[src/rtl/traffic_pkg.sv]
// Shared types and constants for the two-approach traffic phase controller.
//   state_e  : 3-bit FSM state encoding (value 7 is unused / illegal)
//   L_*      : {R,Y,G} lamp encodings driven onto lights_a / lights_b
package traffic_pkg;

  typedef enum logic [2:0] {
    ALLRED_A = 3'd0,
    GREEN_A  = 3'd1,
    YELLOW_A = 3'd2,
    ALLRED_B = 3'd3,
    GREEN_B  = 3'd4,
    YELLOW_B = 3'd5,
    FLASH    = 3'd6
  } state_e;

  localparam logic [2:0] L_RED = 3'b100;
  localparam logic [2:0] L_YEL = 3'b010;
  localparam logic [2:0] L_GRN = 3'b001;
  localparam logic [2:0] L_OFF = 3'b000;

endpackage

[src/rtl/tick_gen.sv]
// Tick prescaler: one-cycle enable pulse every TICK_DIV clocks.
//   clk   : system clock
//   rst_n : asynchronous active-low reset
//   tick  : high for one cycle when the divider reaches TICK_DIV-1
//           (permanently high when TICK_DIV = 1)
module tick_gen
  import traffic_pkg::*;
#(
  parameter int TICK_DIV = 25000000
) (
  input  logic clk,
  input  logic rst_n,
  output logic tick
);

  localparam int DIV_W = (TICK_DIV > 1) ? $clog2(TICK_DIV) : 1;
  localparam logic [DIV_W-1:0] DIV_LAST = DIV_W'(TICK_DIV - 1);

  logic [DIV_W-1:0] div_cnt;

  always_ff @(posedge clk or negedge rst_n) begin
    if (!rst_n) begin
      div_cnt <= '0;
    end else if (div_cnt == DIV_LAST) begin
      div_cnt <= '0;
    end else begin
      div_cnt <= div_cnt + 1'b1;
    end
  end

  // Decoded straight from the counter so the pulse lines up with the
  // terminal count and is low while reset holds the counter at zero.
  assign tick = (div_cnt == DIV_LAST);

endmodule

[src/rtl/traffic_phase_ctrl.sv]
// Two-approach traffic-signal controller.
//   clk, rst_n          : system clock, asynchronous active-low reset
//   call_a, call_b      : approach requests (pulse or level), latched
//   flash_en            : level request for flashing-amber mode
//   lights_a, lights_b  : {R,Y,G} lamp drives
//   state               : current FSM state
//   phase_cnt           : ticks elapsed in current state (saturating)
//   tick                : prescaler pulse
//
// state    | meaning
// ---------+----------------------------------------------
// ALLRED_A | clearance before A gets green
// GREEN_A  | A green, B red
// YELLOW_A | A amber, B red
// ALLRED_B | clearance before B gets green
// GREEN_B  | B green, A red
// YELLOW_B | B amber, A red
// FLASH    | maintenance: both approaches blink amber
module traffic_phase_ctrl
  import traffic_pkg::*;
#(
  parameter int TICK_DIV      = 25000000,
  parameter int CNT_W         = 8,
  parameter int GREEN_MIN     = 10,
  parameter int GREEN_MAX     = 120,
  parameter int YELLOW_T      = 5,
  parameter int ALLRED_T      = 2,
  parameter int REST_IN_GREEN = 0
) (
  input  logic             clk,
  input  logic             rst_n,
  input  logic             call_a,
  input  logic             call_b,
  input  logic             flash_en,
  output logic [2:0]       lights_a,
  output logic [2:0]       lights_b,
  output logic [2:0]       state,
  output logic [CNT_W-1:0] phase_cnt,
  output logic             tick
);

  localparam logic [CNT_W-1:0] GMIN_END = CNT_W'(GREEN_MIN - 1);
  localparam logic [CNT_W-1:0] GMAX_END = CNT_W'(GREEN_MAX - 1);
  localparam logic [CNT_W-1:0] YEL_END  = CNT_W'(YELLOW_T - 1);
  localparam logic [CNT_W-1:0] AR_END   = CNT_W'(ALLRED_T - 1);
  localparam logic [CNT_W-1:0] CNT_SAT  = '1;
  localparam bit               REST     = (REST_IN_GREEN != 0);

  state_e           state_q, state_d;
  logic [CNT_W-1:0] cnt_q;
  logic             ca_q, cb_q, blink_q;
  logic             enter_ga, enter_gb;

  tick_gen #(.TICK_DIV(TICK_DIV)) u_tick_gen (
    .clk   (clk),
    .rst_n (rst_n),
    .tick  (tick)
  );

  always_comb begin
    state_d = state_q;
    case (state_q)
      ALLRED_A: if (flash_en) state_d = FLASH;
                else if (cnt_q == AR_END) state_d = GREEN_A;
      GREEN_A:  if (flash_en || (cb_q && cnt_q >= GMIN_END) ||
                    (cnt_q >= GMAX_END && (!REST || cb_q))) state_d = YELLOW_A;
      YELLOW_A: if (cnt_q == YEL_END) state_d = flash_en ? FLASH : ALLRED_B;
      ALLRED_B: if (flash_en) state_d = FLASH;
                else if (cnt_q == AR_END) state_d = GREEN_B;
      GREEN_B:  if (flash_en || (ca_q && cnt_q >= GMIN_END) ||
                    (cnt_q >= GMAX_END && (!REST || ca_q))) state_d = YELLOW_B;
      YELLOW_B: if (cnt_q == YEL_END) state_d = flash_en ? FLASH : ALLRED_A;
      FLASH:    if (!flash_en) state_d = ALLRED_A;
      default:  state_d = ALLRED_A;
    endcase
  end

  assign state = state_q;

  always_ff @(posedge clk or negedge rst_n) begin
    if (!rst_n) begin
      state_q <= ALLRED_A;
      cnt_q   <= '0;
      blink_q <= 1'b0;
    end else if (state == 3'd7) begin
      // Illegal encoding recovers immediately, without waiting for a tick.
      state_q <= ALLRED_A;
      cnt_q   <= '0;
      blink_q <= 1'b0;
    end else if (tick) begin
      state_q <= state_d;
      if (state_d != state_q) cnt_q <= '0;
      else if (cnt_q != CNT_SAT) cnt_q <= cnt_q + 1'b1;
      // Blink starts dark on entry and only toggles while staying in FLASH.
      blink_q <= (state_q == FLASH && state_d == FLASH) ? ~blink_q : 1'b0;
    end
  end

  assign enter_ga = tick && (state_q != GREEN_A) && (state_d == GREEN_A);
  assign enter_gb = tick && (state_q != GREEN_B) && (state_d == GREEN_B);

  // Clearing on green entry takes priority over a coincident new call.
  always_ff @(posedge clk or negedge rst_n) begin
    if (!rst_n) begin
      ca_q <= 1'b0;
      cb_q <= 1'b0;
    end else begin
      ca_q <= enter_ga ? 1'b0 : (ca_q | call_a);
      cb_q <= enter_gb ? 1'b0 : (cb_q | call_b);
    end
  end

  assign phase_cnt = cnt_q;

  always_comb begin
    lights_a = L_RED;
    lights_b = L_RED;
    case (state_q)
      GREEN_A:  lights_a = L_GRN;
      YELLOW_A: lights_a = L_YEL;
      GREEN_B:  lights_b = L_GRN;
      YELLOW_B: lights_b = L_YEL;
      FLASH: begin
        lights_a = {1'b0, blink_q, 1'b0};
        lights_b = {1'b0, blink_q, 1'b0};
      end
      default: begin
        lights_a = L_RED;
        lights_b = L_RED;
      end
    endcase
  end

endmodule

[config.mk]
export PLATFORM = ihp-sg13g2
export DESIGN_NAME = traffic_phase_ctrl
export DESIGN_NICKNAME = d
export VERILOG_FILES = /design/src/rtl/traffic_pkg.sv /design/src/rtl/tick_gen.sv /design/src/rtl/traffic_phase_ctrl.sv
export SDC_FILE = /design/constraint.sdc
export NUM_CORES = 1
export LEC_CHECK = 0
export BUFFER_PORTS_ARGS = -buffer_cell sg13g2_buf_2
export CORE_UTILIZATION = 60
export DETAILED_ROUTE_END_ITERATION = 8
export HOLD_SLACK_MARGIN = 0.15
export PLACE_DENSITY = 0.8
export SLEW_MARGIN = 5
export SYNTH_ARGS = -nofsm -noshare
export SYNTH_HDL_FRONTEND = slang
export SYNTH_SLANG_ARGS = --single-unit
[constraint.sdc]
create_clock -name clk -period 2.8 [get_ports clk]
set_clock_uncertainty 0.2 [all_clocks]
set_input_delay 0.56 -clock clk [delete_from_list [all_inputs] [get_ports clk]]
set_output_delay 0.56 -clock clk [all_outputs]
set_load 0.005 [all_outputs]
==> summary.md, run 1 <==
| Metric | Value |
|---|---|
| Syn_nets | 274 |
| Well Taps | 0 |
| Pwr Total | 0.985 mW |
| Clock latency on the worst-skew pair | 230 ps |
| FF-to-FF path depth | 6 |
| Crit start category | flop |
| Total grt overflow | 0 |
| Multi-input gate area | 2020 um^2 |
| Setup WS pre-CTS | 793 ps |
| First-pass GRT wire length | 12600 um |
| Fin crit period | 1960 ps |
| Final net count | 340 |
| WP data arrival | 1200 ps |
| Post-route DRC | 0 |
| WHS | 147 ps |
| Worst Path Required | 2040 ps |
| R2r endpoint | cb_q$_DFF_PN0_ |
| Main synth FF type | dfrbpq_1 |
| Yosys reg bits | 39 |
| CTS tree | built |
| Drt total wl | 7490 um |
| Post-Synthesis Cell Area | 4110 um^2 |
| Synth-to-layout area growth | 19.8% |
| Commonest non-fill, non-tap cell in the layout | dfrbpq_1 |
| Total number of vias | 2122 |
| Distinct cells, synth | 30 |
| Origin of the critical flop-to-flop path | u_tick_gen.div_cnt[0]$_DFF_PN0_ |
| Post-detailed-placement half-perimeter wirelength | 5200 um |
| Leak pwr | 130 nW |
| Vias in the first global route | 2157 |
| CP max FO | 8 |
| Largest net degree at the start of global routing | 9 |
| CP Capture Point | lights_b[0] |
| Max-fanout violation count | 0 |
| CP cell instances | buf_1, nor2b_1, and2_1, buf_2 |
| Synth Instances | 269 |
| Status | complete, no violations |
| CTS max path bufs | 2 |
| H-tree depth | 3 |
| CTS Sinks | 39 |
| Synth Warn # | 1 |
| Worst setup EP type | output pin |
| Setup bufs post-CTS | 0 |
| Min-Delay Path Class | flop to flop |
| Gpl congestion | 0.447 |
| Crit Path Class | flop to output pin |
| Slew @ Worst Pin | 323 ps |
| Initial antenna violation count | 0 |
| DIE AREA | 13900 um^2 |
| Fmax | 511 MHz |
| DIE HEIGHT | 118 um |
| Post-synth top area share | 46.5% |
| Flop2flop setup slack | 990 ps |
| Starting density of the core | 63.1% |
| Slowest CP cell | nor2b_1 |
| Cts hold-fix bufs | 27 |
| Max cap viols | 0 |
| Die width | 118 um |
| Final Cycle Share | 69.9% |
| Register area | 1910 um^2 |
| CTS root buf | buf_4 |
| Pwr Density | 200 nW/um^2 |
| Post-synth top area cell | dfrbpq_1 |
| Core ar. | 6520 um^2 |
| Vias per Instance | 6.35 |
| Worst-path clk slew | 40 ps |
| Worst setup path start | state[2]$_DFFE_PN0P_ |
| Cts repair resizes | 0 |
| Mean routed wirelength per cell | 22.4 um |
| IO Port Bufs | 22 |
| Final hold violations | 0 |
| Core Rows | 21 |
| Final setup margin | 841 ps |
| Non-Filler Instances | 334 |
| Syn avg cell area | 15.3 um^2 |
| # IOs | 23 |
| Filler instances | 294 |
| Max_slew headroom | 87.1% |
| Share of cells above drive strength 1 | 10.5% |
| CTS Buf Count | 9 |
| Slew Limit Fails | 0 |
| Slowest Stage Delay on Critical Path | 270 ps |
| Setup TNS | 0 ps |
| Max rail drop VDD | 3.12 mV |
| Drt first pass iters | 4 |
| N_diodes | 0 |
| Cells after DPL | 297 |
| Post-detailed-route count of antenna-violating nets | 0 |
| Starting DRC count in detailed routing | 141 |
| # setup viols final | 0 |
| Most frequent cells in the layout | 39 x dfrbpq_1, 28 x nor2_1, 27 x dlygate4sd3_1 |
| Register area share after synthesis | 46.5% |
| GR Util All Layers | 7.99% |
| Unrepaired setup endpoints after global routing | false |
| Synth area leaders | dfrbpq_1 46%, xnor2_1 6.4%, nor2_1 4.9%, nand2_1 4.2%, a21oi_1 3.7% |
-- state kept, by name, summed over array words and instances (netlist names) --
signal / cells
phase_cnt: 8
blink_q: 1
cb_q: 1
state: 3
ca_q: 1
u_tick_gen.div_cnt: 25
-- worst max-delay path: cells and delay by family, from the launching register on --
family                 cells  cell delay, ps
buffers and inverters      2             280
DFF                        1             240
and+or+nand+nor            2             460
-- power breakdown --
part	total [mW]	internal, mW	switching (mW)
sequential	0.727	0.727	0.0000000000000000301
combinational	0.0146	0.00396	0.0106
clock	0.243	0.119	0.124
total	0.985	0.850	0.135
-- synthesized netlist by cell type, types with 4 or more instances --
cell type	number
a221oi_1	4
o21ai_1	10
dfrbpq_1	39
xnor2_1	18
nand2_1	24
a22oi_1	8
nand3_1	13
and2_1	9
inv_1	20
nor2_1	28
nand2b_1	5
and4_1	5
nand4_1	5
xor2_1	5
buf_1	8
nor2b_1	6
nor3_1	14
a21oi_1	17
nor4_1	9
-- worst min path at each step --
stage,from,end,cells past startpoint
2_1_floorplan,u_tick_gen.div_cnt[5]$_DFF_PN0_,u_tick_gen.div_cnt[5]$_DFF_PN0_,1
3_3_place_gp,u_tick_gen.div_cnt[5]$_DFF_PN0_,u_tick_gen.div_cnt[5]$_DFF_PN0_,1
3_5_place_dp,u_tick_gen.div_cnt[3]$_DFF_PN0_,u_tick_gen.div_cnt[3]$_DFF_PN0_,1
4_1_cts,u_tick_gen.div_cnt[12]$_DFF_PN0_,u_tick_gen.div_cnt[12]$_DFF_PN0_,2
5_1_grt,u_tick_gen.div_cnt[0]$_DFF_PN0_,u_tick_gen.div_cnt[3]$_DFF_PN0_,2
6_report,u_tick_gen.div_cnt[12]$_DFF_PN0_,u_tick_gen.div_cnt[12]$_DFF_PN0_,2
-- metrics by stage --
stage | instance area (um^2) | utilization, %
2_1_floorplan | 4110 | -
3_3_place_gp | 4350 | 66.8
3_5_place_dp | 4350 | 66.8
5_1_grt | 4930 | 75.7
4_1_cts | 4930 | 75.7
6_report | 4930 | 75.7
-- per-layer routing --
metal | global-route usage [%] | routed length (um)
Metal2 | 22.2 | 4150
Metal3 | 11.1 | 3080
Metal4 | 0.137 | 262
Metal5 | 0 | 0
-- final cells by class --
class	instances	share of cell area, %
multi-input combinational	200	40.9
sequential	39	38.8
timing repair buffer	65	15.3
clock buffer	9	2.65
inverter	20	2.21
clock inverter	1	0.110
-- logic make-up after synthesis --
| logic type | after synthesis | share of synthesized area [%] |
|---|---|---|
| multiplexers | 2 | 0.882 |
| AO/OA/AOI/OAI | 41 | 10.1 |
| AND/OR/NAND/NOR | 134 | 30.0 |
| XOR/XNOR | 23 | 8.12 |
| flip-flops | 39 | 46.5 |
| buffers and inverters | 30 | 4.50 |
No activity file was read; power rests on OpenSTA's default activity.
==> inputs of run 2 (changes only) <==
Settings changed: CORE_UTILIZATION 60 to 53, PLACE_DENSITY 0.8 to 0.74.
Clock period 2.8 ns to 1.7 ns, I/O delays scaled along.
==> summary.md, run 2 (synthesized netlist as in run 1, its figures left out) <==
| Metric | Value |
|---|---|
| Total number of vias | 2266 |
| CTS Buf Count | 9 |
| Max-fanout violation count | 0 |
| Post-route DRC | 0 |
| CTS root buf | buf_4 |
| Unrepaired setup endpoints after global routing | true |
| WP data arrival | 1090 ps |
| Status | complete, no violations |
| Vias in the first global route | 2329 |
| H-tree depth | 3 |
| Min-Delay Path Class | flop to flop |
| N_diodes | 0 |
| Largest net degree at the start of global routing | 9 |
| Total grt overflow | 0 |
| DIE AREA | 15200 um^2 |
| Pwr Total | 1.62 mW |
| Worst-path clk slew | 40 ps |
| Starting DRC count in detailed routing | 98 |
| Fmax | 614 MHz |
| Max_slew headroom | 89.5% |
| Core Rows | 22 |
| # setup viols final | 0 |
| Crit Path Class | flop to output pin |
| # IOs | 23 |
| Worst hold start | phase_cnt[7]$_DFFE_PN0P_ |
| IO Port Bufs | 22 |
| Origin of the critical flop-to-flop path | phase_cnt[7]$_DFFE_PN0P_ |
| Post-detailed-route count of antenna-violating nets | 0 |
| Final hold violations | 0 |
| Clock latency on the worst-skew pair | 220 ps |
| Final Cycle Share | 95.8% |
| Well Taps | 0 |
| Vias per Instance | 6.12 |
| Worst setup path start | u_tick_gen.div_cnt[1]$_DFF_PN0_ |
| Final net count | 376 |
| Die width | 123 um |
| Slew @ Worst Pin | 263 ps |
| Worst setup EP type | output pin |
| DIE HEIGHT | 123 um |
| CTS tree | built |
| Crit start category | flop |
| Pwr Density | 308 nW/um^2 |
| Most frequent cells in the layout | 44 x buf_1, 34 x dfrbpq_1, 30 x dlygate4sd3_1 |
| First-pass GRT wire length | 13600 um |
| Initial antenna violation count | 0 |
| GR Util All Layers | 7.77% |
| Gpl congestion | 0.490 |
| Mean routed wirelength per cell | 22.1 um |
| CTS Sinks | 39 |
| Fin crit period | 1630 ps |
| Filler instances | 326 |
| Post-detailed-placement half-perimeter wirelength | 5560 um |
| Slew Limit Fails | 0 |
| Worst Path Required | 1160 ps |
| Synth-to-layout area growth | 28.0% |
| CP max FO | 5 |
| Share of cells above drive strength 1 | 13.5% |
| Leak pwr | 161 nW |
| Number of flip-flops in the largest register | 25 |
| WHS | 130 ps |
| CTS max path bufs | 2 |
| Core ar. | 7260 um^2 |
| Setup TNS | 0 ps |
| Starting density of the core | 56.6% |
| Max cap viols | 0 |
| Drt total wl | 8190 um |
| Max rail drop VDD | 2.70 mV |
| Drt first pass iters | 4 |
| Top reg by flops | u_tick_gen.div_cnt |
| Commonest non-fill, non-tap cell in the layout | buf_1 |
==> run 2: cell types whose count changed in the layout (fill, tap and decap cells not counted), moves of 3 or more <==
cell           before  now
buf_1              16   44
buf_2              22   27
dfrbpq_1           39   34
dfrbpq_2            0    5
dlygate4sd3_1      27   30
==> run 2: timing repair <==
action	in CTS	in global routing
hold buffers	30	0
setup buffers	0	7
setup endpoints to repair	0	14
hold endpoints to repair	24	0
gates resized for setup	0	12
==> run 2: worst paths after layout <==
kind / endpoint / slack, ps / depth (start not counted)
hold / removal: phase_cnt[7]$_DFFE_PN0P_ / 130 / 2
min in group asynchronous: u_tick_gen.div_cnt[4]$_DFF_PN0_ / 510 / 2
setup reg to reg: phase_cnt[7]$_DFFE_PN0P_ / 120 / 8
hold reg to reg: phase_cnt[7]$_DFFE_PN0P_ / 130 / 2
setup / recovery: tick / 70 / 5
max in group asynchronous: u_tick_gen.div_cnt[22]$_DFF_PN0_ / 500 / 3
==> run 2: stage by stage <==
stage,setup slack [ps],utilization (%),cell area (um^2),instances
after detailed placement,109,62.6,4550,323
after floorplan,136,-,4110,269
after global placement,155,62.6,4550,323
final,70.9,72.5,5270,370
after CTS,19.6,71.2,5170,363
after global routing,-29.4,72.5,5270,370
==> run 2: final cells by class <==
| class | instances | area (um^2) | area share, % |
|---|---|---|---|
| multi-input cells | 200 | 2050 | 38.9 |
| clock buffers | 9 | 131 | 2.48 |
| flip-flops and latches | 39 | 1920 | 36.5 |
| inverters | 20 | 109 | 2.07 |
| repair buffers | 101 | 1050 | 20.0 |
| clock inverters | 1 | 5.44 | 0.103 |
==> run 2: critical path, stage by stage, from the launching register on <==
cell and delay [ps]:
dfrbpq_2 200, nand4_1 150, buf_2 130, nor2_2 90
and4_1 200, buf_2 90
==> run 2: report_power, final <==
part	internal [mW]	switching [mW]
Combinational	0.0109	0.0186
Clock	0.196	0.200
Sequential	1.20	0.0000000000000000540
Total	1.41	0.218
==> run 2: per-layer routing <==
layer   vias to the layer above  track usage, %  routed length (um)
Metal2                     1022            20.0                4280
Metal4                        3           0.214                 483
Metal3                       75            11.9                3400
Metal5                        -               0                  20
Metal1                     1166               -                   -
==> inputs of run 3 (changes only) <==
Settings changed: CORE_UTILIZATION 53 to 48, GPL_ROUTABILITY_DRIVEN from default to 0, MAX_ROUTING_LAYER from default to Metal4, PLACE_DENSITY 0.74 to 0.68.
==> summary.md, run 3 (synthesized netlist as in run 1, its figures left out) <==
| Metric | Value |
|---|---|
| Status | complete, no violations |
| Max_slew headroom | 89.5% |
| Worst Path Required | 1600 ps |
| Starting density of the core | 49.2% |
| Min-Delay Path Class | flop to flop |
| Drt total wl | 8250 um |
| Starting DRC count in detailed routing | 153 |
| Number of flip-flops in the largest register | 25 |
| Total grt overflow | 0 |
| Mean routed wirelength per cell | 22.7 um |
| Post-detailed-placement half-perimeter wirelength | 5870 um |
| Drt first pass iters | 4 |
| Pwr Density | 309 nW/um^2 |
| Flop2flop setup slack | 60 ps |
| DIE HEIGHT | 128 um |
| CP cell instances | and4_1, and4_1, nand4_1, buf_1, buf_2, buf_2, nor4_1, a21oi_1 |
| Origin of the critical flop-to-flop path | u_tick_gen.div_cnt[13]$_DFF_PN0_ |
| Largest net degree at the start of global routing | 9 |
| N_diodes | 0 |
| Core Rows | 24 |
| Core ar. | 8360 um^2 |
| Commonest non-fill, non-tap cell in the layout | dfrbpq_1 |
| Total number of vias | 2230 |
| Initial antenna violation count | 0 |
| CTS Sinks | 39 |
| Final Cycle Share | 96.6% |
| Crit Path Class | flop to flop |
| DIE AREA | 16300 um^2 |
| Slew Limit Fails | 0 |
| Hold Path Stages | 2 |
| Unrepaired setup endpoints after global routing | true |
| CTS Buf Count | 9 |
| Buffer and inverter count on the worst path | 3 |
| Share of cells above drive strength 1 | 14.8% |
| FF-to-FF path depth | 8 |
| R2r endpoint | cb_q$_DFF_PN0_ |
| Top reg by flops | u_tick_gen.div_cnt |
| Multi-input gate area | 2070 um^2 |
| CTS root buf | buf_4 |
| Crit start category | flop |
| Register area | 1910 um^2 |
| Post-route DRC | 0 |
| Post-detailed-route count of antenna-violating nets | 0 |
| Vias in the first global route | 2275 |
| # setup viols final | 0 |
| Max-fanout violation count | 0 |
| Cells after DPL | 314 |
| Max cap viols | 0 |
| Synth-to-layout area growth | 28.0% |
| Slowest Stage Delay on Critical Path | 200 ps |
| Well Taps | 0 |
| Most frequent cells in the layout | 38 x dfrbpq_1, 34 x buf_1, 29 x dlygate4sd3_1, 29 x buf_2, 26 x nor2_1 |
| # IOs | 23 |
| Worst-path clk slew | 40 ps |
| Vias per Instance | 6.13 |
| Slowest CP cell | dfrbpq_2 |
| H-tree depth | 3 |
| CTS tree | built |
| Hold worst-path end | u_tick_gen.div_cnt[15]$_DFF_PN0_ |
| Fmax | 609 MHz |
| Worst setup EP type | flop |
| CP max FO | 4 |
| CTS max path bufs | 2 |
| Max rail drop VDD | 3.03 mV |
| First-pass GRT wire length | 13300 um |
| Fin crit period | 1640 ps |
| Top delay family on crit path | simple AND/OR/NAND/NOR gates |
| WP data arrival | 1540 ps |
| Worst hold start | u_tick_gen.div_cnt[14]$_DFF_PN0_ |
| Leak pwr | 224 nW |
| Slew @ Worst Pin | 264 ps |
| Non-Filler Instances | 364 |
| Final net count | 370 |
| GR Util All Layers | 10.2% |
| Clock latency on the worst-skew pair | 230 ps |
| Final hold violations | 0 |
| Filler instances | 441 |
| IO Port Bufs | 22 |
| Die width | 128 um |
| Pwr Total | 1.63 mW |
## run 3: cell types whose count changed in the layout (fill, tap and decap cells not counted)
cell	before	now
buf_1	44	34
buf_2	27	29
buf_4	9	11
buf_8	0	1
dfrbpq_1	34	38
dfrbpq_2	5	1
dlygate4sd3_1	30	29
nor2b_1	6	5
nor2b_2	0	1
nor4_1	8	6
nor4_2	2	4
## run 3: stage by stage
| stage | cell area [um^2] | TNS, ps | utilization (%) | setup WS, ps | hold WS, ps |
|---|---|---|---|---|---|
| finish | 5270 | 0 | 63.0 | 58.1 | 151 |
| global placement | 4500 | 0 | 53.9 | 101 | 74.5 |
| global route | 5270 | -17.9 | 63.0 | -9.71 | 175 |
| CTS | 5130 | 0 | 61.4 | 11.3 | 152 |
| floorplan | 4110 | 0 | - | 136 | 60.0 |
| detailed placement | 4500 | 0 | 53.9 | 39.4 | 77.5 |
## run 3: worst reg2reg max path, stage delays in order (launching register included)
cell	delay, ps
dfrbpq_2	200
and4_1	180
and4_1	180
nand4_1	150
buf_1	130
buf_2	90
buf_2	80
nor4_1	190
a21oi_1	110
## run 3: worst max path at each step
stage	start	endpoint	slack, ps	cells after the start
2_1_floorplan	u_tick_gen.div_cnt[0]$_DFF_PN0_	u_tick_gen.div_cnt[15]$_DFF_PN0_	140	6
3_3_place_gp	u_tick_gen.div_cnt[13]$_DFF_PN0_	blink_q$_DFFE_PN0P_	100	7
3_5_place_dp	u_tick_gen.div_cnt[0]$_DFF_PN0_	blink_q$_DFFE_PN0P_	40	7
4_1_cts	u_tick_gen.div_cnt[6]$_DFF_PN0_	tick	10	4
5_1_grt	u_tick_gen.div_cnt[14]$_DFF_PN0_	tick	-10	4
6_report	u_tick_gen.div_cnt[13]$_DFF_PN0_	cb_q$_DFF_PN0_	60	8
## run 3: layout make-up
cell class                      count  area share (%)
Multi-Input combinational cell    200            39.4
Sequential cell                    39            36.3
Timing Repair Buffer               95            19.7
Clock buffer                        9            2.48
Clock inverter                      1           0.103
Inverter                           20            2.07
## run 3: report_power, final
group | switching [mW] | internal [mW]
registers | 0.0000000000000000489 | 1.20
clock network | 0.203 | 0.196
logic | 0.0184 | 0.0103
total | 0.222 | 1.40
## run 3: layer usage
layer	global-route usage, %	up-vias	wire length, um
Metal1	-	1154	-
Metal2	20.0	1028	4690
Metal3	10.5	48	3320
Metal4	0	0	235
Metal5	-	-	0
## run 3: what timing repair did
item / in CTS / in global routing
endpoints found under the hold margin: 24 / 0
pin swaps: 2 / 8
gates cloned: 0 / 0
setup endpoints to repair: 3 / 19
setup buffers: 2 / 9
hold buffers: 29 / 0
gates resized for setup: 2 / 12
